==> src/rtl/uart_pkg.sv <==
// rtl/uart_pkg.sv - shared UART receiver types, parity constants and voting helper
package uart_pkg;

  typedef enum logic [2:0] {
    IDLE,
    START,
    DATA,
    PARITY,
    STOP
  } rx_state_e;

  localparam logic [1:0] PAR_NONE = 2'b00;
  localparam logic [1:0] PAR_EVEN = 2'b01;
  localparam logic [1:0] PAR_ODD  = 2'b10;

  function automatic logic majority3(input logic a, input logic b, input logic c);
    return (a & b) | (a & c) | (b & c);
  endfunction

endpackage

==> src/rtl/uart_rx_if.sv <==
// rtl/uart_rx_if.sv - received-byte holding register handshake
interface uart_rx_if;
  logic [7:0] rx_data;
  logic       rx_valid;
  logic       rx_ready;

  modport master (output rx_data, output rx_valid, input rx_ready);
  modport slave  (input rx_data, input rx_valid, output rx_ready);
endinterface

==> src/rtl/uart_baud_gen.sv <==
// rtl/uart_baud_gen.sv - oversample tick divider, held at zero while disabled
module uart_baud_gen (
  input  logic        clk,
  input  logic        rst_n,
  input  logic        en,
  input  logic [15:0] clk_div,
  output logic        tick
);
  logic [15:0] count;

  assign tick = en && (count == clk_div);

  // count 0..clk_div, wrapping on the tick; disabled means parked at zero
  always_ff @(posedge clk) begin
    if (!rst_n) begin
      count <= '0;
    end else if (!en || tick) begin
      count <= '0;
    end else begin
      count <= count + 16'd1;
    end
  end
endmodule

==> src/rtl/uart_rx.sv <==
// rtl/uart_rx.sv - UART receiver with 3-sample majority voting and one-byte holding register
module uart_rx
  import uart_pkg::*;
#(
  parameter int OVERSAMPLE  = 16,
  parameter int SYNC_STAGES = 2
) (
  input  logic        clk,
  input  logic        rst_n,
  input  logic        rx_en,
  input  logic [15:0] clk_div,
  input  logic [1:0]  parity_mode,
  input  logic        rx,
  input  logic        err_clr,
  output logic        overrun,
  output logic        frame_err,
  output logic        parity_err,
  output logic        busy,
  uart_rx_if.master   data_if
);
  localparam logic [3:0] S_LAST  = 4'(OVERSAMPLE - 1);
  localparam logic [3:0] S_MID   = 4'(OVERSAMPLE / 2);
  localparam logic [3:0] S_EARLY = S_MID - 4'd1;
  localparam logic [3:0] S_LATE  = S_MID + 4'd1;

  logic [SYNC_STAGES-1:0] sync_q;
  logic                   rx_s;
  logic                   rx_prev;
  rx_state_e              state_q, state_d;
  logic [3:0]             s_cnt;
  logic [2:0]             bit_idx;
  logic [7:0]             shift;
  logic [1:0]             samp;
  logic                   par_bit;
  logic                   tick;
  logic                   sample_pt, wrap, maj, parity_on, par_bad;
  logic                   stop_ok, stop_bad, accept, load_ok;

  assign rx_s      = sync_q[SYNC_STAGES-1];
  assign sample_pt = tick && (s_cnt == S_LATE);
  assign wrap      = tick && (s_cnt == S_LAST);
  assign maj       = majority3(samp[0], samp[1], rx_s);
  assign parity_on = (parity_mode == PAR_EVEN) || (parity_mode == PAR_ODD);
  assign par_bad   = parity_on && ((^shift ^ par_bit) != (parity_mode == PAR_ODD));
  assign busy      = (state_q != IDLE);
  assign accept    = data_if.rx_valid && data_if.rx_ready;
  assign load_ok   = stop_ok && (!data_if.rx_valid || accept);

  // the counter idles at zero so every frame's bit timing starts at its start edge
  uart_baud_gen u_baud (
    .clk     (clk),
    .rst_n   (rst_n),
    .en      (rx_en && (state_q != IDLE)),
    .clk_div (clk_div),
    .tick    (tick)
  );

  // input synchronizer plus one-cycle edge history; both idle high
  always_ff @(posedge clk) begin
    if (!rst_n) begin
      sync_q  <= '1;
      rx_prev <= 1'b1;
    end else begin
      sync_q  <= {sync_q[SYNC_STAGES-2:0], rx};
      rx_prev <= rx_s;
    end
  end

  // frame state register
  always_ff @(posedge clk) begin
    if (!rst_n) state_q <= IDLE;
    else        state_q <= state_d;
  end

  // next state and end-of-frame strobes; stop is judged at mid-bit to leave time to resync
  always_comb begin
    state_d  = state_q;
    stop_ok  = 1'b0;
    stop_bad = 1'b0;
    case (state_q)
      IDLE:   if (rx_prev && !rx_s) state_d = START;
      START: begin
        if (sample_pt && maj) state_d = IDLE;
        else if (wrap)        state_d = DATA;
      end
      DATA: begin
        if (wrap && (bit_idx == 3'd7)) state_d = parity_on ? PARITY : STOP;
      end
      PARITY: if (wrap) state_d = STOP;
      STOP: begin
        if (sample_pt) begin
          state_d  = IDLE;
          stop_ok  = maj;
          stop_bad = !maj;
        end
      end
      default: state_d = IDLE;
    endcase
    if (!rx_en) begin
      state_d  = IDLE;
      stop_ok  = 1'b0;
      stop_bad = 1'b0;
    end
  end

  // oversample position, vote samples and the assembled byte
  always_ff @(posedge clk) begin
    if (!rst_n) begin
      s_cnt   <= '0;
      bit_idx <= '0;
      shift   <= '0;
      samp    <= 2'b11;
      par_bit <= 1'b0;
    end else begin
      if (state_q == IDLE) s_cnt <= '0;
      else if (tick)       s_cnt <= s_cnt + 4'd1;
      if (tick && (s_cnt == S_EARLY)) samp[0] <= rx_s;
      if (tick && (s_cnt == S_MID))   samp[1] <= rx_s;
      if (state_q == START && wrap)   bit_idx <= '0;
      if (state_q == DATA && wrap)    bit_idx <= bit_idx + 3'd1;
      if (state_q == DATA && sample_pt)   shift[bit_idx] <= maj;
      if (state_q == PARITY && sample_pt) par_bit <= maj;
    end
  end

  // holding register and sticky flags; a new error outranks a same-cycle clear
  always_ff @(posedge clk) begin
    if (!rst_n) begin
      data_if.rx_data  <= '0;
      data_if.rx_valid <= 1'b0;
      overrun          <= 1'b0;
      frame_err        <= 1'b0;
      parity_err       <= 1'b0;
    end else begin
      if (load_ok) begin
        data_if.rx_data  <= shift;
        data_if.rx_valid <= 1'b1;
      end else if (accept) begin
        data_if.rx_valid <= 1'b0;
      end
      overrun    <= (stop_ok && !load_ok) | (overrun & ~err_clr);
      frame_err  <= stop_bad | (frame_err & ~err_clr);
      parity_err <= (stop_ok && par_bad) | (parity_err & ~err_clr);
    end
  end
endmodule

==> src/flat_wrapper.sv <==
// flat-port wrapper written by rule: the top's interface ports become plain ports
module uart_rx_flat import uart_pkg::*;
#(
  parameter int OVERSAMPLE  = 16,
  parameter int SYNC_STAGES = 2
)
  (clk, rst_n, rx_en, clk_div, parity_mode, rx, err_clr, overrun, frame_err, parity_err, busy, data_if_rx_data, data_if_rx_valid, data_if_rx_ready);
  uart_rx_if data_if_i ();
  input  logic clk;
  input  logic rst_n;
  input  logic rx_en;
  input  logic [15:0] clk_div;
  input  logic [1:0] parity_mode;
  input  logic rx;
  input  logic err_clr;
  output logic overrun;
  output logic frame_err;
  output logic parity_err;
  output logic busy;
  output wire logic [$bits(data_if_i.rx_data)-1:0] data_if_rx_data;
  output wire logic [$bits(data_if_i.rx_valid)-1:0] data_if_rx_valid;
  input wire logic [$bits(data_if_i.rx_ready)-1:0] data_if_rx_ready;
  assign data_if_rx_data = data_if_i.rx_data;
  assign data_if_rx_valid = data_if_i.rx_valid;
  assign data_if_i.rx_ready = data_if_rx_ready;
  uart_rx #(.OVERSAMPLE(OVERSAMPLE), .SYNC_STAGES(SYNC_STAGES)) u_core (.clk(clk), .rst_n(rst_n), .rx_en(rx_en), .clk_div(clk_div), .parity_mode(parity_mode), .rx(rx), .err_clr(err_clr), .overrun(overrun), .frame_err(frame_err), .parity_err(parity_err), .busy(busy), .data_if(data_if_i));
endmodule
==> config.mk <==
export PLATFORM = asap7
export DESIGN_NAME = uart_rx_flat
export DESIGN_NICKNAME = d
export VERILOG_FILES = /design/src/rtl/uart_pkg.sv /design/src/rtl/uart_rx_if.sv /design/src/rtl/uart_baud_gen.sv /design/src/rtl/uart_rx.sv /design/src/flat_wrapper.sv
export SDC_FILE = /design/constraint.sdc
export NUM_CORES = 1
export LEC_CHECK = 0
export ABC_AREA = 0
export BUFFER_PORTS_ARGS = -buffer_cell BUFx3_ASAP7_75t_R
export CORE_AREA = 2 2 13.7 9.3
export CORNER = TC
export DETAILED_ROUTE_END_ITERATION = 8
export DIE_AREA = 0 0 15.7 11.3
export PLACE_DENSITY_LB_ADDON = 0.08
export REMOVE_ABC_BUFFERS = 1
export SYNTH_ARGS = -nofsm -noshare
export SYNTH_HDL_FRONTEND = slang
export SYNTH_SLANG_ARGS = --single-unit
==> constraint.sdc <==
# times in ps, capacitances in fF
create_clock -name clk -period 430 [get_ports clk]
set_clock_uncertainty 10 [all_clocks]
set_input_delay 21.5 -clock clk [delete_from_list [all_inputs] [get_ports clk]]
set_output_delay 21.5 -clock clk [all_outputs]
set_load 5 [all_outputs]
==> asap7_excerpts/config.mk <==
# Excerpt of asap7/config.mk
# A value set with ?= is a default, which the design's own settings replace.
export DONT_USE_CELLS          = *x1p*_ASAP7* *xp*_ASAP7*
export DONT_USE_CELLS          += SDF* ICG*
export IO_PLACER_H             ?= M4
export IO_PLACER_V             ?= M5
export MIN_ROUTING_LAYER       ?= M2
export MIN_CLK_ROUTING_LAYER   ?= M4
export MAX_ROUTING_LAYER       ?= M7
==> asap7_excerpts/tech.lef <==
# Excerpt of asap7/lef/asap7_tech_1x_201209.lef
LAYER M2
  TYPE ROUTING ;
  DIRECTION HORIZONTAL ;
  WIDTH 0.018 ;
  PITCH 0.045 0.036 ;
END M2
LAYER M3
  TYPE ROUTING ;
  DIRECTION VERTICAL ;
  PITCH 0.036 ;
  WIDTH 0.018 ;
END M3
LAYER M4
  TYPE ROUTING ;
  DIRECTION HORIZONTAL ;
  PITCH 0.048 ;
  WIDTH 0.024 ;
END M4
LAYER M5
  TYPE ROUTING ;
  DIRECTION VERTICAL ;
  PITCH 0.048 ;
  WIDTH 0.024 ;
END M5
LAYER M6
  TYPE ROUTING ;
  DIRECTION HORIZONTAL ;
  PITCH 0.064 ;
  WIDTH 0.032 ;
END M6
LAYER M7
  TYPE ROUTING ;
  DIRECTION VERTICAL ;
  PITCH 0.064 ;
  WIDTH 0.032 ;
  TYPE ROUTING ;
  DIRECTION VERTICAL ;
END M7
# Excerpt of asap7/lef/asap7sc7p5t_28_R_1x_220121a.lef
SITE asap7sc7p5t
  CLASS CORE ;
  SIZE 0.054 BY 0.270 ;
END asap7sc7p5t
==> asap7_excerpts/setRC.tcl <==
# Excerpt of asap7/setRC.tcl
# kohm/um and fF/um, for estimates until the routed wires are extracted.
set_layer_rc -layer M2 -resistance 4.62311E-02 -capacitance 1.84542E-01
set_layer_rc -layer M3 -resistance 3.63251E-02 -capacitance 1.53955E-01
set_layer_rc -layer M4 -resistance 2.03083E-02 -capacitance 1.89434E-01
set_layer_rc -layer M5 -resistance 1.93005E-02 -capacitance 1.71593E-01
set_layer_rc -layer M6 -resistance 1.18619E-02 -capacitance 1.76146E-01
set_layer_rc -layer M7 -resistance 1.25311E-02 -capacitance 1.47030E-01
set_wire_rc -signal -resistance 3.23151E-02 -capacitance 1.73323E-01
set_wire_rc -clock -resistance 5.13971E-02 -capacitance 1.44549E-01
==> asap7_excerpts/cells.lib <==
/* Excerpt of the cell library that the flow read, with its values unchanged. Cells: for some kinds
   of gate, the type with the most instances after synthesis of run 1. Some cells of the worst setup
   path after synthesis of run 1 are included. Delay tables are given for some arcs of that path,
   cut to the rows and columns near its slews and loads. Of an arc's conditions, only those that set
   its delay on the path are kept. The other tables are samples, cut to their first index points.
   Units and nominal conditions, the same in each file, are given once. Everything else is left out.
   */
/* asap7/lib/NLDM/asap7sc7p5t_AO_RVT_TT_nldm_211120.lib.gz */
library (asap7sc7p5t_AO_RVT_TT_nldm_211120) {
  delay_model : table_lookup;
  capacitive_load_unit (1,ff);
  leakage_power_unit : "1pW";
  time_unit : "1ps";
  voltage_unit : "1V";
  nom_temperature : 25;
  nom_voltage : 0.7;
  operating_conditions (PVT_0P7V_25C) {
    process : 1;
    temperature : 25;
    voltage : 0.7;
  }
  cell (AO21x1_ASAP7_75t_R) {
    area : 0.08748;
    leakage_power () {
      value : 121.333;
    }
    pin (Y) {
      direction : output;
      function : "(A1 * A2) + (B)";
    }
    pin (A1) {
      direction : input;
      capacitance : 0.556025;
      rise_capacitance : 0.556025;
      fall_capacitance : 0.547479;
    }
    pin (A2) {
      direction : input;
      capacitance : 0.57002;
      rise_capacitance : 0.57002;
      fall_capacitance : 0.56961;
    }
    pin (B) {
      direction : input;
      capacitance : 0.570737;
      rise_capacitance : 0.56451;
      fall_capacitance : 0.570737;
    }
  }
}
/* asap7/lib/NLDM/asap7sc7p5t_INVBUF_RVT_TT_nldm_220122.lib.gz */
library (asap7sc7p5t_INVBUF_RVT_TT_nldm_211120) {
  cell (INVx1_ASAP7_75t_R) {
    area : 0.04374;
    leakage_power () {
      value : 51.1588;
    }
    pin (Y) {
      direction : output;
      function : "!A";
    }
    pin (A) {
      direction : input;
      capacitance : 0.619928;
      rise_capacitance : 0.619928;
      fall_capacitance : 0.619647;
    }
  }
}
/* asap7/lib/NLDM/asap7sc7p5t_SEQ_RVT_TT_nldm_220123.lib */
library (asap7sc7p5t_SEQ_RVT_TT_nldm_220123) {
  lu_table_template (delay_template_7x7) {
    variable_1 : input_net_transition;
    variable_2 : total_output_net_capacitance;
  }
  power_lut_template (passive_power_template_7x1) {
    variable_1 : input_transition_time;
  }
  cell (DFFHQNx1_ASAP7_75t_R) {
    area : 0.2916;
    leakage_power () {
      value : 229.737;
    }
    pin (QN) {
      direction : output;
      function : "IQN";
      timing () {
        related_pin : "CLK";
        timing_sense : non_unate;
        timing_type : rising_edge;
        cell_fall (delay_template_7x7) {
          index_1 ("5, 10");
          index_2 ("2.88, 5.76");
          values ( \
            "58.9449, 71.3712", \
            "60.6831, 73.1098" \
          );
        }
      }
    }
    pin (CLK) {
      direction : input;
      capacitance : 0.474736;
      rise_capacitance : 0.474467;
      fall_capacitance : 0.474736;
      internal_power () {
        when : "(!D * !QN)";
        fall_power (passive_power_template_7x1) {
          index_1 ("5, 10");
          values ( \
            "0.573837, 0.570405" \
          );
        }
      }
    }
    pin (D) {
      direction : input;
      capacitance : 0.558822;
      rise_capacitance : 0.558822;
      fall_capacitance : 0.555706;
    }
    ff (IQN,IQNN) {
      clocked_on : "CLK";
      next_state : "!D";
    }
  }
}
/* asap7/lib/NLDM/asap7sc7p5t_SIMPLE_RVT_TT_nldm_211120.lib.gz */
library (asap7sc7p5t_SIMPLE_RVT_TT_nldm_211120) {
  lu_table_template (delay_template_7x7_x1) {
    variable_1 : input_net_transition;
    variable_2 : total_output_net_capacitance;
  }
  cell (AND2x4_ASAP7_75t_R) {
    area : 0.1458;
    pin (Y) {
      direction : output;
      function : "(A * B)";
      timing () {
        related_pin : "B";
        timing_sense : positive_unate;
        timing_type : combinational;
        cell_rise (delay_template_7x7_x1) {
          index_1 ("10, 20, 40");
          index_2 ("2.88, 5.76");
          values ( \
            "20.1789, 23.7591", \
            "23.3771, 26.9482", \
            "28.2726, 31.9331" \
          );
        }
      }
    }
    pin (A) {
      direction : input;
      capacitance : 1.02282;
      rise_capacitance : 1.02282;
      fall_capacitance : 1.00014;
    }
    pin (B) {
      direction : input;
      capacitance : 0.986417;
      rise_capacitance : 0.98545;
      fall_capacitance : 0.986417;
    }
  }
  cell (AND3x1_ASAP7_75t_R) {
    area : 0.08748;
    leakage_power () {
      value : 100.76;
    }
    pin (Y) {
      direction : output;
      function : "(A * B * C)";
    }
    pin (A) {
      direction : input;
      capacitance : 0.589755;
      rise_capacitance : 0.589102;
      fall_capacitance : 0.589755;
    }
    pin (B) {
      direction : input;
      capacitance : 0.553015;
      rise_capacitance : 0.553015;
      fall_capacitance : 0.541101;
    }
    pin (C) {
      direction : input;
      capacitance : 0.55229;
      rise_capacitance : 0.55229;
      fall_capacitance : 0.539277;
    }
  }
  cell (NAND2x1_ASAP7_75t_R) {
    area : 0.08748;
    leakage_power () {
      value : 91.2355;
    }
    pin (Y) {
      direction : output;
      function : "(!A) + (!B)";
    }
    pin (A) {
      direction : input;
      capacitance : 0.990183;
      rise_capacitance : 0.990183;
      fall_capacitance : 0.953971;
    }
    pin (B) {
      direction : input;
      capacitance : 0.990331;
      rise_capacitance : 0.988843;
      fall_capacitance : 0.990331;
    }
  }
  cell (OR3x1_ASAP7_75t_R) {
    area : 0.08748;
    pin (Y) {
      direction : output;
      function : "(A) + (B) + (C)";
      timing () {
        related_pin : "C";
        timing_sense : positive_unate;
        timing_type : combinational;
        cell_fall (delay_template_7x7_x1) {
          index_1 ("10, 20, 40");
          index_2 ("0.72, 1.44, 2.88");
          values ( \
            "29.074, 32.6708, 38.621", \
            "31.1625, 34.7543, 40.6799", \
            "34.8504, 38.4776, 44.4442" \
          );
        }
      }
    }
    pin (A) {
      direction : input;
      capacitance : 0.591509;
      rise_capacitance : 0.591509;
      fall_capacitance : 0.589412;
    }
    pin (B) {
      direction : input;
      capacitance : 0.553062;
      rise_capacitance : 0.541743;
      fall_capacitance : 0.553062;
    }
    pin (C) {
      direction : input;
      capacitance : 0.553348;
      rise_capacitance : 0.540973;
      fall_capacitance : 0.553348;
    }
  }
  cell (OR5x1_ASAP7_75t_R) {
    area : 0.11664;
    pin (Y) {
      direction : output;
      function : "(A) + (B) + (C) + (D) + (E)";
      timing () {
        related_pin : "B";
        timing_sense : positive_unate;
        timing_type : combinational;
        cell_fall (delay_template_7x7_x1) {
          index_1 ("40, 80");
          index_2 ("1.44, 2.88, 5.76");
          values ( \
            "52.3407, 59.5825, 71.4489", \
            "60.2643, 67.7799, 79.8665" \
          );
        }
      }
      timing () {
        related_pin : "E";
        timing_sense : positive_unate;
        timing_type : combinational;
        cell_fall (delay_template_7x7_x1) {
          index_1 ("10, 20, 40, 80");
          index_2 ("1.44, 2.88");
          values ( \
            "51.051, 58.3369", \
            "52.9409, 60.2208", \
            "56.1852, 63.4548", \
            "61.1164, 68.4875" \
          );
        }
      }
    }
    pin (A) {
      direction : input;
      capacitance : 0.516661;
      rise_capacitance : 0.516661;
      fall_capacitance : 0.515297;
    }
    pin (B) {
      direction : input;
      capacitance : 0.469667;
      rise_capacitance : 0.458156;
      fall_capacitance : 0.469667;
    }
    pin (C) {
      direction : input;
      capacitance : 0.468006;
      rise_capacitance : 0.456165;
      fall_capacitance : 0.468006;
    }
    pin (D) {
      direction : input;
      capacitance : 0.468636;
      rise_capacitance : 0.457041;
      fall_capacitance : 0.468636;
    }
    pin (E) {
      direction : input;
      capacitance : 0.505944;
      rise_capacitance : 0.493509;
      fall_capacitance : 0.505944;
    }
  }
  cell (XOR2x2_ASAP7_75t_R) {
    area : 0.16038;
    pin (Y) {
      direction : output;
      function : "(A * !B) + (!A * B)";
      timing () {
        related_pin : "B";
        timing_sense : negative_unate;
        timing_type : combinational;
        when : "A";
        cell_rise (delay_template_7x7_x1) {
          index_1 ("5, 10, 20, 40");
          index_2 ("1.44, 2.88");
          values ( \
            "32.5345, 36.3248", \
            "34.2749, 38.0655", \
            "37.7394, 41.5295", \
            "43.6157, 47.4716" \
          );
        }
      }
    }
    pin (A) {
      direction : input;
      capacitance : 0.920837;
      rise_capacitance : 0.839147;
      fall_capacitance : 0.920837;
    }
    pin (B) {
      direction : input;
      capacitance : 0.972031;
      rise_capacitance : 0.972031;
      fall_capacitance : 0.964337;
    }
  }
}
# After elaboration in Yosys (flattened, before gate mapping)
# Index checks and enable logic that the tools add are counted.
# Widths: inputs -> output; s select.
[classes]
n_addsub = 3
magnitude_cmp = 2
n_eq_ne = 18
mux = 21
bitwise = 14
n_reduce_logical = 36
[op_table]
columns = ["op", "count"]
rows = [
  ["$mux 3", 9],
  ["$logic_and 1x1->1", 19],
  ["$add 16x1->16 const B", 1],
  ["$eq 16x16->1", 1],
  ["$pmux 3 s5", 1],
  ["$eq 4x4->1 const B", 3],
  ["$mux 1", 9],
  ["$bwmux 8", 1],
  ["$ne 2x1->1 const B", 4],
  ["$reduce_xor 8->1", 1],
  ["$and 1x1->1", 6],
  ["$eq 3x2->1 const B", 2],
  ["$eq 3x3->1 const B", 2],
  ["$logic_not 1->1", 5],
  ["$or 1x1->1", 5],
  ["$reduce_and 5->1", 1],
  ["$add 4x1->4 const B", 1],
  ["$eq 4x3->1 const B", 1],
  ["$lt 3x4->1 const B", 1],
  ["$reduce_bool 2->1", 2],
  ["$reduce_or 2->1", 2],
  ["$add 3x1->3 const B", 1],
  ["$demux 1 s3", 1],
  ["$eq 3x1->1 const B", 1],
  ["other kinds (11)", 14],
]
[word_totals]
register_bits = 52
output_inout_bits = 13
wordCells = 109

# Longest topological paths before layout
# Gate-level depths: netlist of run 1.
[logic_depth]
depth_word = 11
ltp_mapped = 9

# Hierarchy
# From an unflattened synthesis of run 1, not the netlist that was laid out.
[hier_totals]
cells_unflattened = 303
area_unflattened_um2 = 39.964
[by_module_without_submodules]
columns = ["module", "n_inst", "cells_per_inst", "area_each_um2", "seq_area_each_um2"]
rows = [
  ["uart_rx", 1, 212, 26.550, 10.498],
  ["uart_baud_gen", 1, 91, 13.414, 4.666],
]

# Worst setup path before layout of run 1
# OpenSTA, ideal clock, no wires.
[synth_path]
path_type = "reg-to-reg"
start = "register u_core.u_baud.count[1]"
end = "register u_core.u_baud.count[15]"
setup_time_ps = 15.0
arrival_time_ps = 361.8
required_ps = 405.0
slack_ps = 43.3
path_stages_with_launch = 8
n_path_buf = 0
path_cell_list = "DFFHQNx1 OR5x1 OR5x1 OR3x1 OR3x1 OR3x1 XOR2x2 AND2x4"
[synth_between]
elab_chain_cells = 4
word_cells_on_any_way = 5
cone_classes = "1 x add/sub; 1 x eq/ne; 3 x reduce/logical"
[synth_lines]
columns = ["item", "line", "rtl"]
rows = [
  ["start, declared", "uart_baud_gen.sv:9", "logic [15:0] count;"],
  ["start signal, assigned", "uart_baud_gen.sv:20", "count <= count + 16'd1;"],
  ["branches (longest 4 deep; another with $add 16x1->16)", "--", ""],
]
# Several ways; the timed one is not identified.
# A chain may end at the register's enable or synchronous reset.

# Worst setup path in the final report of run 1
[layout_path]
start = "register u_core.u_baud.count[2]"
end = "register u_core.u_baud.count[15]"
# Same word-level chain as after synthesis.

# Use of the excerpt's cells after synthesis of run 1
[synth_cell_usage]
columns = ["cell_type", "count", "area_um2"]
rows = [
  ["DFFHQNx1", 52, 15.163],
  ["INVx1", 38, 1.662],
  ["AND3x1", 32, 2.799],
  ["NAND2x1", 27, 2.362],
  ["AO21x1", 24, 2.100],
  ["XOR2x2", 20, 3.208],
  ["OR3x1", 11, 0.962],
  ["OR5x1", 2, 0.233],
  ["AND2x4", 1, 0.146],
  ["other types (22)", 127, 13.866],
  ["total", 334, 42.501],
]

# Slew, load and delay along the worst setup path after synthesis of run 1
# OpenSTA, ideal clock, no wires.
[synth_launch]
path_type = "reg-to-reg"
launch_clock_arrival_ps = 0.0
[synth_path_arcs]
columns = ["cell_type", "arc", "edges", "input_slew_ps", "fanout", "load_fF", "cell_delay_ps", "t_out_ps"]
rows = [
  ["DFFHQNx1", "CLK -> QN", "rise -> fall", 0.0, 6, 4.83, 65.6, 65.6],
  ["OR5x1", "B -> Y", "fall -> fall", 47.3, 5, 3.52, 63.7, 129.3],
  ["OR5x1", "E -> Y", "fall -> fall", 35.9, 4, 2.60, 61.4, 190.7],
  ["OR3x1", "C -> Y", "fall -> fall", 29.8, 4, 2.60, 41.4, 232.1],
  ["OR3x1", "C -> Y", "fall -> fall", 24.7, 4, 2.60, 40.4, 272.6],
  ["OR3x1", "C -> Y", "fall -> fall", 24.9, 2, 1.50, 35.9, 308.5],
  ["XOR2x2", "B -> Y", "fall -> rise", 17.7, 1, 0.99, 35.8, 344.2],
  ["AND2x4", "B -> Y", "rise -> rise", 10.9, 1, 0.56, 17.6, 361.8],
]
[synth_path_end]
arrival_time_ps = 361.8
required_ps = 405.0
slack_ps = 43.3

==> summary.md, run 1 <==
| Metric | Value |
|---|---|
| Outcome | finished clean |
| RSZ-0062 raised after global routing | no |
| Required @ worst endpoint | approximately 470 ps |
| Final net count | roughly 410 |
| Max VDD drop | 1.82 mV |
| Total core area | 81.5 um2 |
| Yosys top cell by area | DFFHQNx1 |
| Die area | 177 um2 |
| Synth unique cells | 31 |
| Highest clock rate | 2520 MHz |
| Syn avg cell area | roughly 0.13 um2 |
| Post-Route WL | between 700 and 800 um |
| Drt initial violations | 142 |
| Maximum clock path buffer count | 2 |
| Number of max-cap violations | 0 |
| Hold wc startpoint | err_clr |
| CTS buffer count | 5 |
| Starting Density | 52.1% |
| Top post-synthesis cells by area | DFFHQNx1 (36%), XOR2x2 (7.5%), AND3x1 (6.6%) |
| Yosys warnings | 1 |
| # diodes | 0 |
| Worst setup SP type | flip-flop |
| Die Y | 11.3 um |
| Top_reg_cell synth | DFFHQNx1 |
| Rel. slew slack | 64.1% |
| WL M3 | 291 um |
| WHS | slightly above 6 ps |
| Final setup fails | 0 |
| Crit share post-route | 92.4% |
| Hold EP | u_core.frame_err |
| Critical path endpoint category | flip-flop |
| CP Class | flip-flop to flip-flop |
| # rows | 26 |
| Worst r2r src | u_core.u_baud.count[2] |
| H-Tree Depth | 2 |
| Worst slew pin tran | 115 ps |
| CTS tree | built |
| Layout cell share with drive strength beyond 1 | 37.7% |
| #FFs+latches synth | 52 |
| Hold path depth | 5 |
| Antenna violation net count after detailed routing | 0 |
| Cells on worst reg2reg path | 7 |
| 1st-pass router iterations | 3 |
| First-pass GRT wire length | 1290 um |
| Postcts setup bufs | 0 |
| Worst-Skew Late Latency | 62 ps |
| # DRC | 0 |
| Cells after Synth | 334 |
| All-Layer GR Usage | 5.65% |
| Clock Pin Slew Worst Setup and Hold Paths | 31 ps |
| DP HPWL | 626 um |
| Post-synth top cells | DFFHQNx1 (52), INVx1 (38), AND3x1 (32) |
| Largest net degree at the start of global routing | 38 |
| Yosys top cell area share | 35.7% |
| LEAKAGE | 47.8 nW |
| Final Hold Vio Count | 0 |
| Port Buffers | 36 |
| Dpl cell area | around 47 um2 |
| Die X | 15.7 um |
| Cell Area, Synth | approximately 43 um2 |
| FFs w/ async S/R, synth | 0% |
| Number of global-route vias before repair | approximately 2600 |
| Root buf cell | BUFx4 |
| Clk sinks | 52 |
| Top-Level Pins | 37 |
| WL M4 | 71 um |
| Fin crit period | 397 ps |
| WL per Instance | 1.83 um |
| Fin area | approximately 50 um2 |
| Critical Path AT | roughly 440 ps |
| Sequential fraction of the synthesis area | 35.7% |
| Gpl congestion | 0.580 |
| Worst reg2reg endpoint | u_core.u_baud.count[15] |
| WL M2 | 411 um |
| Reg2reg setup slack | 33 ps |
| Vias per cell | 6.78 |
| P&R area growth vs syn | 15.1% |
| Via count | 2964 |
| Max-slew violation count | 0 |
| Grt ovf | 0 |
| Pwr Density | 5310 nW/um2 |
| Crit-path max FO | 5 |
| Total Neg Setup Slack | 0 ps |
| Worst min-delay path class | primary input to flip-flop |
| Crit path from | u_core.u_baud.count[2] |
| Cell with the most instances after synthesis | DFFHQNx1 |
[report_power, final]
| part | internal, mW | total, mW | switching, mW | leakage (nW) |
|---|---|---|---|---|
| combinational | 0.0113 | 0.0209 | 0.00956 | 34.9 |
| clock | 0.0481 | 0.0960 | 0.0480 | 1.51 |
| sequential | 0.142 | 0.143 | 0.000317 | 11.4 |
[cells by family (layout without fill, tap and decap cells)]
family	Yosys count	in the layout	share of synthesized area [%]
and+or+nand+nor	143	143	31.7
AOI/OAI and AO/OA	57	57	14.3
DFF	52	52	35.7
buffers and inverters	48	99	5.63
xor gates and xnor gates	33	33	12.5
adders and majority gates	1	1	0.309
[worst max-delay path, stage by stage, from the launching register on]
cell and delay, ps:
DFFHQNx1 74, OR5x1 59, OR5x1 62, OR3x1 43, OR3x1 44, OR3x1 37
XOR2x2 36, AND2x4 18
[placed cells by master (no fill, tap or decap), types with 12 or more instances in the layout]
master,instances
XOR2x2,20
AND4x1,14
XNOR2x2,13
INVx1,38
AND2x2,22
OA21x2,12
DFFHQNx1,52
BUFx3,43
NAND2x1,27
AO21x1,24
AND3x1,32
[per-layer routing]
layer  global-route usage, %  vias to the layer above  part of all wire, %
M3                      8.04                      144                   36
M1                         -                     1229                    -
M5                      1.52                        0                  3.0
M6                         0                        0                    0
M4                      2.34                       25                  8.9
M7                         0                        -                    0
M2                      15.8                     1566                   51
[sequential cells by signal (all words and copies together), names as in the netlist]
| signal | flops |
|---|---|
| u_core.rx_prev | 1 |
| u_core.shift | 8 |
| u_core.par_bit | 1 |
| u_core.data_if.rx_valid | 1 |
| u_core.frame_err | 1 |
| u_core.overrun | 1 |
| u_core.samp | 2 |
| u_core.s_cnt | 4 |
| u_core.sync_q | 2 |
| u_core.state_q | 3 |
| u_core.parity_err | 1 |
| u_core.bit_idx | 3 |
| u_core.data_if.rx_data | 8 |
| u_core.u_baud.count | 16 |
[what timing repair did]
item                      4_1_cts  5_1_grt
hold buffers                   10        0
hold endpoints to repair       10        0
gates resized for setup         0        0
[cell type report]
class                      count  area [um2]
inverter                      38        1.66
clock buffer                   7        1.02
tap                           52        1.52
timing repair buffer          53        4.49
multi-input combinational    234        24.9
fill                         456        32.6
sequential                    52        15.2
clock inverter                 1       0.102
[how the worst max path moves through the flow]
stage | depth (start not counted) | endpoint
2_1_floorplan | 7 | u_core.u_baud.count[15]
3_3_place_gp | 7 | u_core.u_baud.count[15]
3_5_place_dp | 7 | u_core.u_baud.count[15]
4_1_cts | 7 | u_core.u_baud.count[15]
5_1_grt | 7 | u_core.u_baud.count[15]
6_report | 7 | u_core.u_baud.count[15]
[stage by stage]
stage | utilization (%) | cells | setup WS (ps) | power, mW
after floorplan | - | 324 | 40.6 | 0.159
final | 60.0 | 437 | 32.6 | 0.260
after CTS | 60.0 | 437 | 35.1 | 0.261
after global routing | 60.0 | 437 | 24.1 | 0.266
after detailed placement | 57.7 | 419 | 38.1 | 0.169
after global placement | 57.7 | 419 | 43.6 | 0.169
No activity file was read; power rests on OpenSTA's default activity.
==> inputs of run 2 (changes only) <==
- MAX_ROUTING_LAYER: not set -> M5
- RECOVER_POWER: not set -> 25
==> run 2 against run 1 <==
  * Clock power barely moved
  * Hold slack improved by 1.1 ps
  * First-iteration DRC count fell by 23%
  * Final area fell by 0.42%
  * Critical path depth did not move
  * Largest cell class unchanged
==> summary.md, run 2 (synthesis results as in run 1) <==
| Metric | Value |
|---|---|
| H-Tree Depth | 2 (unchanged) |
| WHS | 7.22 ps (was 6.14 ps) |
| Worst min-delay path class | primary input to flip-flop (unchanged) |
| Reg2reg setup slack | 36 ps (was 33 ps) |
| Drt initial violations | 109 (was 142) |
| Grt ovf | 0 (unchanged) |
| P&R area growth vs syn | 14.6% (was 15.1%) |
| Layout cell share with drive strength beyond 1 | 37.7% (unchanged) |
| Clk sinks | 52 (unchanged) |
| Largest reg by FF count | u_core.u_baud.count (unchanged) |
| Die area | 177 um2 (unchanged) |
| Max VDD drop | 1.73 mV (was 1.82 mV) |
| Via count | 2954 (was 2964) |
| Crit share post-route | 91.7% (was 92.4%) |
| Total core area | 81.5 um2 (unchanged) |
| Starting Density | 52.1% (unchanged) |
| Die X | 15.7 um (unchanged) |
| DP HPWL | 624 um (was 626 um) |
| CP Class | flip-flop to flip-flop (unchanged) |
| LEAKAGE | 46.9 nW (was 47.8 nW) |
| Area of the multi-input gates | 24.9 um2 (unchanged) |
| Commonest non-fill, non-tap cell in the layout | DFFHQNx1 (unchanged) |
| Total Power | 0.259 mW (was 0.260 mW) |
| CTS tree | built (unchanged) |
| All-Layer GR Usage | 7.18% (was 5.65%) |
| Final net count | 408 (unchanged) |
| Postcts setup bufs | 0 (unchanged) |
| Critical Path Most Common Cell | OR3x1 (unchanged) |
| Number of max-cap violations | 0 (unchanged) |
| Max stage delay cell, worst path | DFFHQNx1 (unchanged) |
| WL per Instance | 1.81 um (was 1.83 um) |
| Total Neg Setup Slack | 0 ps (unchanged) |
| Maximum clock path buffer count | 2 (unchanged) |
| Final setup fails | 0 (unchanged) |
| 1st-pass router iterations | 4 (was 3) |
| Pwr Density | 5320 nW/um2 (was 5310 nW/um2) |
| Rel. slew slack | 56.2% (was 64.1%) |
| Antenna violation net count after detailed routing | 0 (unchanged) |
| Die Y | 11.3 um (unchanged) |
| # rows | 26 (unchanged) |
| Critical path endpoint category | flip-flop (unchanged) |
| Highest clock rate | 2540 MHz (was 2520 MHz) |
| Largest register FFs | 16 (unchanged) |
| Port Buffers | 36 (unchanged) |
| CTS buffer count | 5 (unchanged) |
| # fillers | 454 (was 456) |
| First-pass GRT wire length | 1270 um (was 1290 um) |
| Most frequent cells in the layout | DFFHQNx1 (52), INVx1 (38), AND3x1 (32) (was DFFHQNx1 (52), BUFx3 (43), INVx1 (38)) |
| Crit-path max FO | 5 (unchanged) |
| Vias per cell | 6.76 (was 6.78) |
| Required @ worst endpoint | 468 ps (was 469 ps) |
| Regs by FF count | u_core.u_baud.count: 16 flops, u_core.data_if.rx_data: 8 flops, u_core.shift: 8 flops (unchanged) |
| # diodes | 0 (unchanged) |
| Worst slew pin tran | 140 ps (was 115 ps) |
| Top-Level Pins | 37 (unchanged) |
| Post_cts resized | 0 (unchanged) |
| Fin crit period | 394 ps (was 397 ps) |
| Post-Route WL | 792 um (was 799 um) |
| CP Cell Sequence | OR5x1 > OR5x1 > OR3x1 > OR3x1 > OR3x1 > XOR2x2 > AND2x4 (unchanged) |
| Critical Path AT | 433 ps (was 436 ps) |
| Max-slew violation count | 0 (unchanged) |
| Worst-Skew Late Latency | 60 ps (was 62 ps) |
| Worst setup SP type | flip-flop (unchanged) |
| Number of global-route vias before repair | 2680 (was 2602) |
| Final Hold Vio Count | 0 (unchanged) |
| # DRC | 0 (unchanged) |
| Outcome | finished clean (unchanged) |
| Flip-flop and latch area | 15.2 um2 (unchanged) |
| Hold buffers post-CTS | 10 (unchanged) |
| RSZ-0062 raised after global routing | no (unchanged) |
| Gpl congestion | 0.644 (was 0.580) |
| Post-Route Utilization | 59.7% (was 60.0%) |
| Largest net degree at the start of global routing | 38 (unchanged) |
| Crit-path max cell delay | 74 ps (about the same) |
| Clock Pin Slew Worst Setup and Hold Paths | 30 ps (was 31 ps) |
| Root buf cell | BUFx4 (unchanged) |
==> run 2: changes by cell type in the layout (fill, tap and decap cells not counted) <==
cell / previous run / this run
BUFx3: 43 / 29
BUFx2: 11 / 25
==> run 2: report_power, final <==
group	internal [mW]	switching (mW)
registers	0.142	0.000316
logic	0.0112	0.00958
clock network	0.0481	0.0476
==> run 2: routing by layer <==
metal  wire [um]  vias to the layer above  share of wire [%]  global-route usage (%)
M2           413                     1571                 52                    15.9
M6             0                        0                  0                       -
M5            29                        0                3.7                    1.64
M3           287                      129                 36                    7.78
M1             -                     1229                  -                       -
M7             0                        -                  0                       -
M4            62                       25                7.8                    1.76
==> run 2: area by class of cell <==
| type | instances | area share, % |
|---|---|---|
| repair buffers | 53 | 8.80 |
| flip-flops and latches | 52 | 31.1 |
| well taps | 52 | 3.11 |
| clock buffers | 7 | 2.10 |
| clock inverters | 1 | 0.210 |
| multi-input cells | 234 | 51.2 |
| inverters | 38 | 3.41 |
==> run 2: metrics by stage <==
step | std cells | worst slack (ps) | instance area [um2]
3_3_place_gp | 419 | 43.6 | 47.0
4_1_cts | 437 | 36.2 | 48.9
2_1_floorplan | 324 | 40.6 | 41.8
3_5_place_dp | 419 | 39.3 | 47.0
5_1_grt | 437 | 25.8 | 48.7
6_report | 437 | 35.5 | 48.7
==> run 2: critical path, delay by kind of cell, from the launching register on <==
| family | cells | cell delay, ps |
|---|---|---|
| simple gates | 6 | 262 |
| flops | 1 | 74 |
| xor+xnor | 1 | 36 |
==> run 2: worst paths after layout <==
check,from,to,depth (start not counted)
worst max-delay path,u_core.u_baud.count[2],u_core.u_baud.count[15],7
worst min-delay path,err_clr,u_core.frame_err,5
worst max register to register,u_core.u_baud.count[2],u_core.u_baud.count[15],7
worst min register to register,u_core.sync_q[0],u_core.sync_q[1],1
==> inputs of run 3 (changes only) <==
- MAX_ROUTING_LAYER: M5 -> not set
==> run 3 against run 2 <==
  * Utilization stayed put
  * Sequential power is essentially flat
  * Via count up 0.27%
  * Non-clock buffer count stayed put
  * Sequential cell count stayed put
  * Clock power about the same
  * Largest power group unchanged
==> summary.md, run 3 (synthesis results as in run 1) <==
| Metric | Value |
|---|---|
| Switching Share | 22.3% (was 22.2%) |
| LEAKAGE | 46.9 nW (unchanged) |
| DP HPWL | 626 um (was 624 um) |
| Total core area | 81.5 um2 (unchanged) |
| Worst-Skew Late Latency | 62 ps (was 60 ps) |
| Die X | 15.7 um (unchanged) |
| Switch Pwr | 0.0578 mW (was 0.0575 mW) |
| CP Cell Sequence | OR5x1 > OR5x1 > OR3x1 > OR3x1 > OR3x1 > XOR2x2 > AND2x4 (unchanged) |
| Required @ worst endpoint | 469 ps (was 468 ps) |
| Hold path depth | 5 (unchanged) |
| Crit-path max FO | 5 (unchanged) |
| Root buf cell | BUFx4 (unchanged) |
| Max VDD drop | 1.82 mV (was 1.73 mV) |
| Combinational Power Share | 8.0% (about the same) |
| CP Class | flip-flop to flip-flop (unchanged) |
| RSZ-0062 raised after global routing | no (unchanged) |
| Largest reg by FF count | u_core.u_baud.count (unchanged) |
| Crit share post-route | 92.4% (was 91.7%) |
| Pint | 0.202 mW (about the same) |
| Critical Path AT | 436 ps (was 433 ps) |
| Postcts setup bufs | 0 (unchanged) |
| Maximum clock path buffer count | 2 (unchanged) |
| # DRC | 0 (unchanged) |
| CTS buffer count | 5 (unchanged) |
| Die area | 177 um2 (unchanged) |
| Layout cell share with drive strength beyond 1 | 37.7% (unchanged) |
| Gpl congestion | 0.580 (was 0.644) |
| Commonest non-fill, non-tap cell in the layout | DFFHQNx1 (unchanged) |
| Worst reg2reg endpoint | u_core.u_baud.count[15] (unchanged) |
| Top-Level Pins | 37 (unchanged) |
| Crit-path leading delay family | simple AND/OR/NAND/NOR gates (unchanged) |
| Outcome | finished clean (unchanged) |
| WP depth | 7 (unchanged) |
| Rel. slew slack | 54.9% (was 56.2%) |
| Clock share of power | 37.0% (was 36.9%) |
| WHS | 6.15 ps (was 7.22 ps) |
| CTS tree | built (unchanged) |
| Fin crit period | 397 ps (was 394 ps) |
| Critical path endpoint category | flip-flop (unchanged) |
| WL per Instance | 1.83 um (was 1.81 um) |
| Hold buffers post-CTS | 10 (unchanged) |
| Worst setup SP type | flip-flop (unchanged) |
| Die Y | 11.3 um (unchanged) |
| Regs by FF count | u_core.u_baud.count: 16 flops, u_core.data_if.rx_data: 8 flops, u_core.shift: 8 flops (unchanged) |
| Antenna violation net count after detailed routing | 0 (unchanged) |
| Crit-path max cell delay | 74 ps (about the same) |
| Post-Route WL | 800 um (was 792 um) |
| Worst r2r src | u_core.u_baud.count[2] (unchanged) |
| Grt ovf | 0 (unchanged) |
| Max-slew violation count | 0 (unchanged) |
| Via count | 2962 (was 2954) |
| Cells on worst reg2reg path | 7 (unchanged) |
| Sequential Power Share | 55.0% (was 55.1%) |
| Critical Path Most Common Cell | OR3x1 (unchanged) |
| All-Layer GR Usage | 5.65% (was 7.18%) |
| Post_cts resized | 0 (unchanged) |
| Max stage delay cell, worst path | DFFHQNx1 (unchanged) |
| Pwr Density | 5330 nW/um2 (was 5320 nW/um2) |
| Worst min-delay path class | primary input to flip-flop (unchanged) |
| Number of global-route vias before repair | 2602 (was 2680) |
| Clock Pin Slew Worst Setup and Hold Paths | 31 ps (was 30 ps) |
| Critical Path End | u_core.u_baud.count[15] (unchanged) |
| First-pass GRT wire length | 1290 um (was 1270 um) |
| # rows | 26 (unchanged) |
| Worst slew pin tran | 144 ps (was 140 ps) |
| Largest net degree at the start of global routing | 38 (unchanged) |
| Clk sinks | 52 (unchanged) |
| Highest clock rate | 2520 MHz (was 2540 MHz) |
| Largest register FFs | 16 (unchanged) |
| Final setup fails | 0 (unchanged) |
| # fillers | 457 (was 454) |
| Final Hold Vio Count | 0 (unchanged) |
| Reg2reg setup slack | 33 ps (was 36 ps) |
| H-Tree Depth | 2 (unchanged) |
| Crit path from | u_core.u_baud.count[2] (unchanged) |
| Number of max-cap violations | 0 (unchanged) |
| # diodes | 0 (unchanged) |
| Starting Density | 52.1% (unchanged) |
| Most frequent cells in the layout | DFFHQNx1 (52), INVx1 (38), AND3x1 (32) (unchanged) |
| Final net count | 408 (unchanged) |
| P&R area growth vs syn | 14.6% (unchanged) |
| Drt initial violations | 142 (was 109) |
| 1st-pass router iterations | 3 (was 4) |
| Total Neg Setup Slack | 0 ps (unchanged) |
| Vias per cell | 6.78 (was 6.76) |
| Port Buffers | 36 (unchanged) |
| Buf/Inv on CP | 0 (unchanged) |
-- run 3: final cells by class --
cell class	count	area [um2]	share of cell area, %
clock inverters	1	0.102	0.210
inverters	38	1.66	3.41
flip-flops and latches	52	15.2	31.1
clock buffers	7	1.02	2.10
repair buffers	53	4.29	8.80
well taps	52	1.52	3.11
multi-input cells	234	24.9	51.2
-- run 3: how the worst min path moves through the flow --
stage,endpoint,slack (ps),start
after floorplan,u_core.samp[0],6,rst_n
after global placement,u_core.sync_q[0],30,rx
after detailed placement,u_core.sync_q[0],30,rx
after CTS,u_core.frame_err,6,err_clr
after global routing,u_core.frame_err,6,err_clr
final,u_core.frame_err,6,err_clr
-- run 3: power by group through the flow --
stage	registers, mW	clock network [mW]	logic (mW)
after global routing	0.143	0.101	0.0218
final	0.143	0.0960	0.0208
after CTS	0.143	0.0976	0.0209
after global placement	0.149	0	0.0194
after floorplan	0.149	0	0.00987
after detailed placement	0.149	0	0.0194
-- run 3: worst register-to-register path, stage by stage, from the launching register on --
cell      delay [ps]
DFFHQNx1          74
OR5x1             59
OR5x1             62
OR3x1             44
OR3x1             44
OR3x1             38
XOR2x2            37
AND2x4            18
-- run 3: through the flow --
stage / power [mW] / util [%] / setup slack (ps) / area [um2] / instances
after floorplan: 0.159 / - / 40.6 / 41.8 / 324
after global placement: 0.169 / 57.7 / 43.6 / 47.0 / 419
after detailed placement: 0.169 / 57.7 / 38.1 / 47.0 / 419
after CTS: 0.261 / 60.0 / 35.1 / 48.9 / 437
after global routing: 0.266 / 59.7 / 24.1 / 48.7 / 437
final: 0.260 / 59.7 / 32.6 / 48.7 / 437
-- run 3: per-layer routing --
layer,up-vias,wire length (um),track usage (%)
M7,-,0,0
M2,1562,411,15.8
M4,25,71,2.34
M5,0,24,1.52
M6,0,0,0
M1,1229,-,-
M3,146,292,8.04
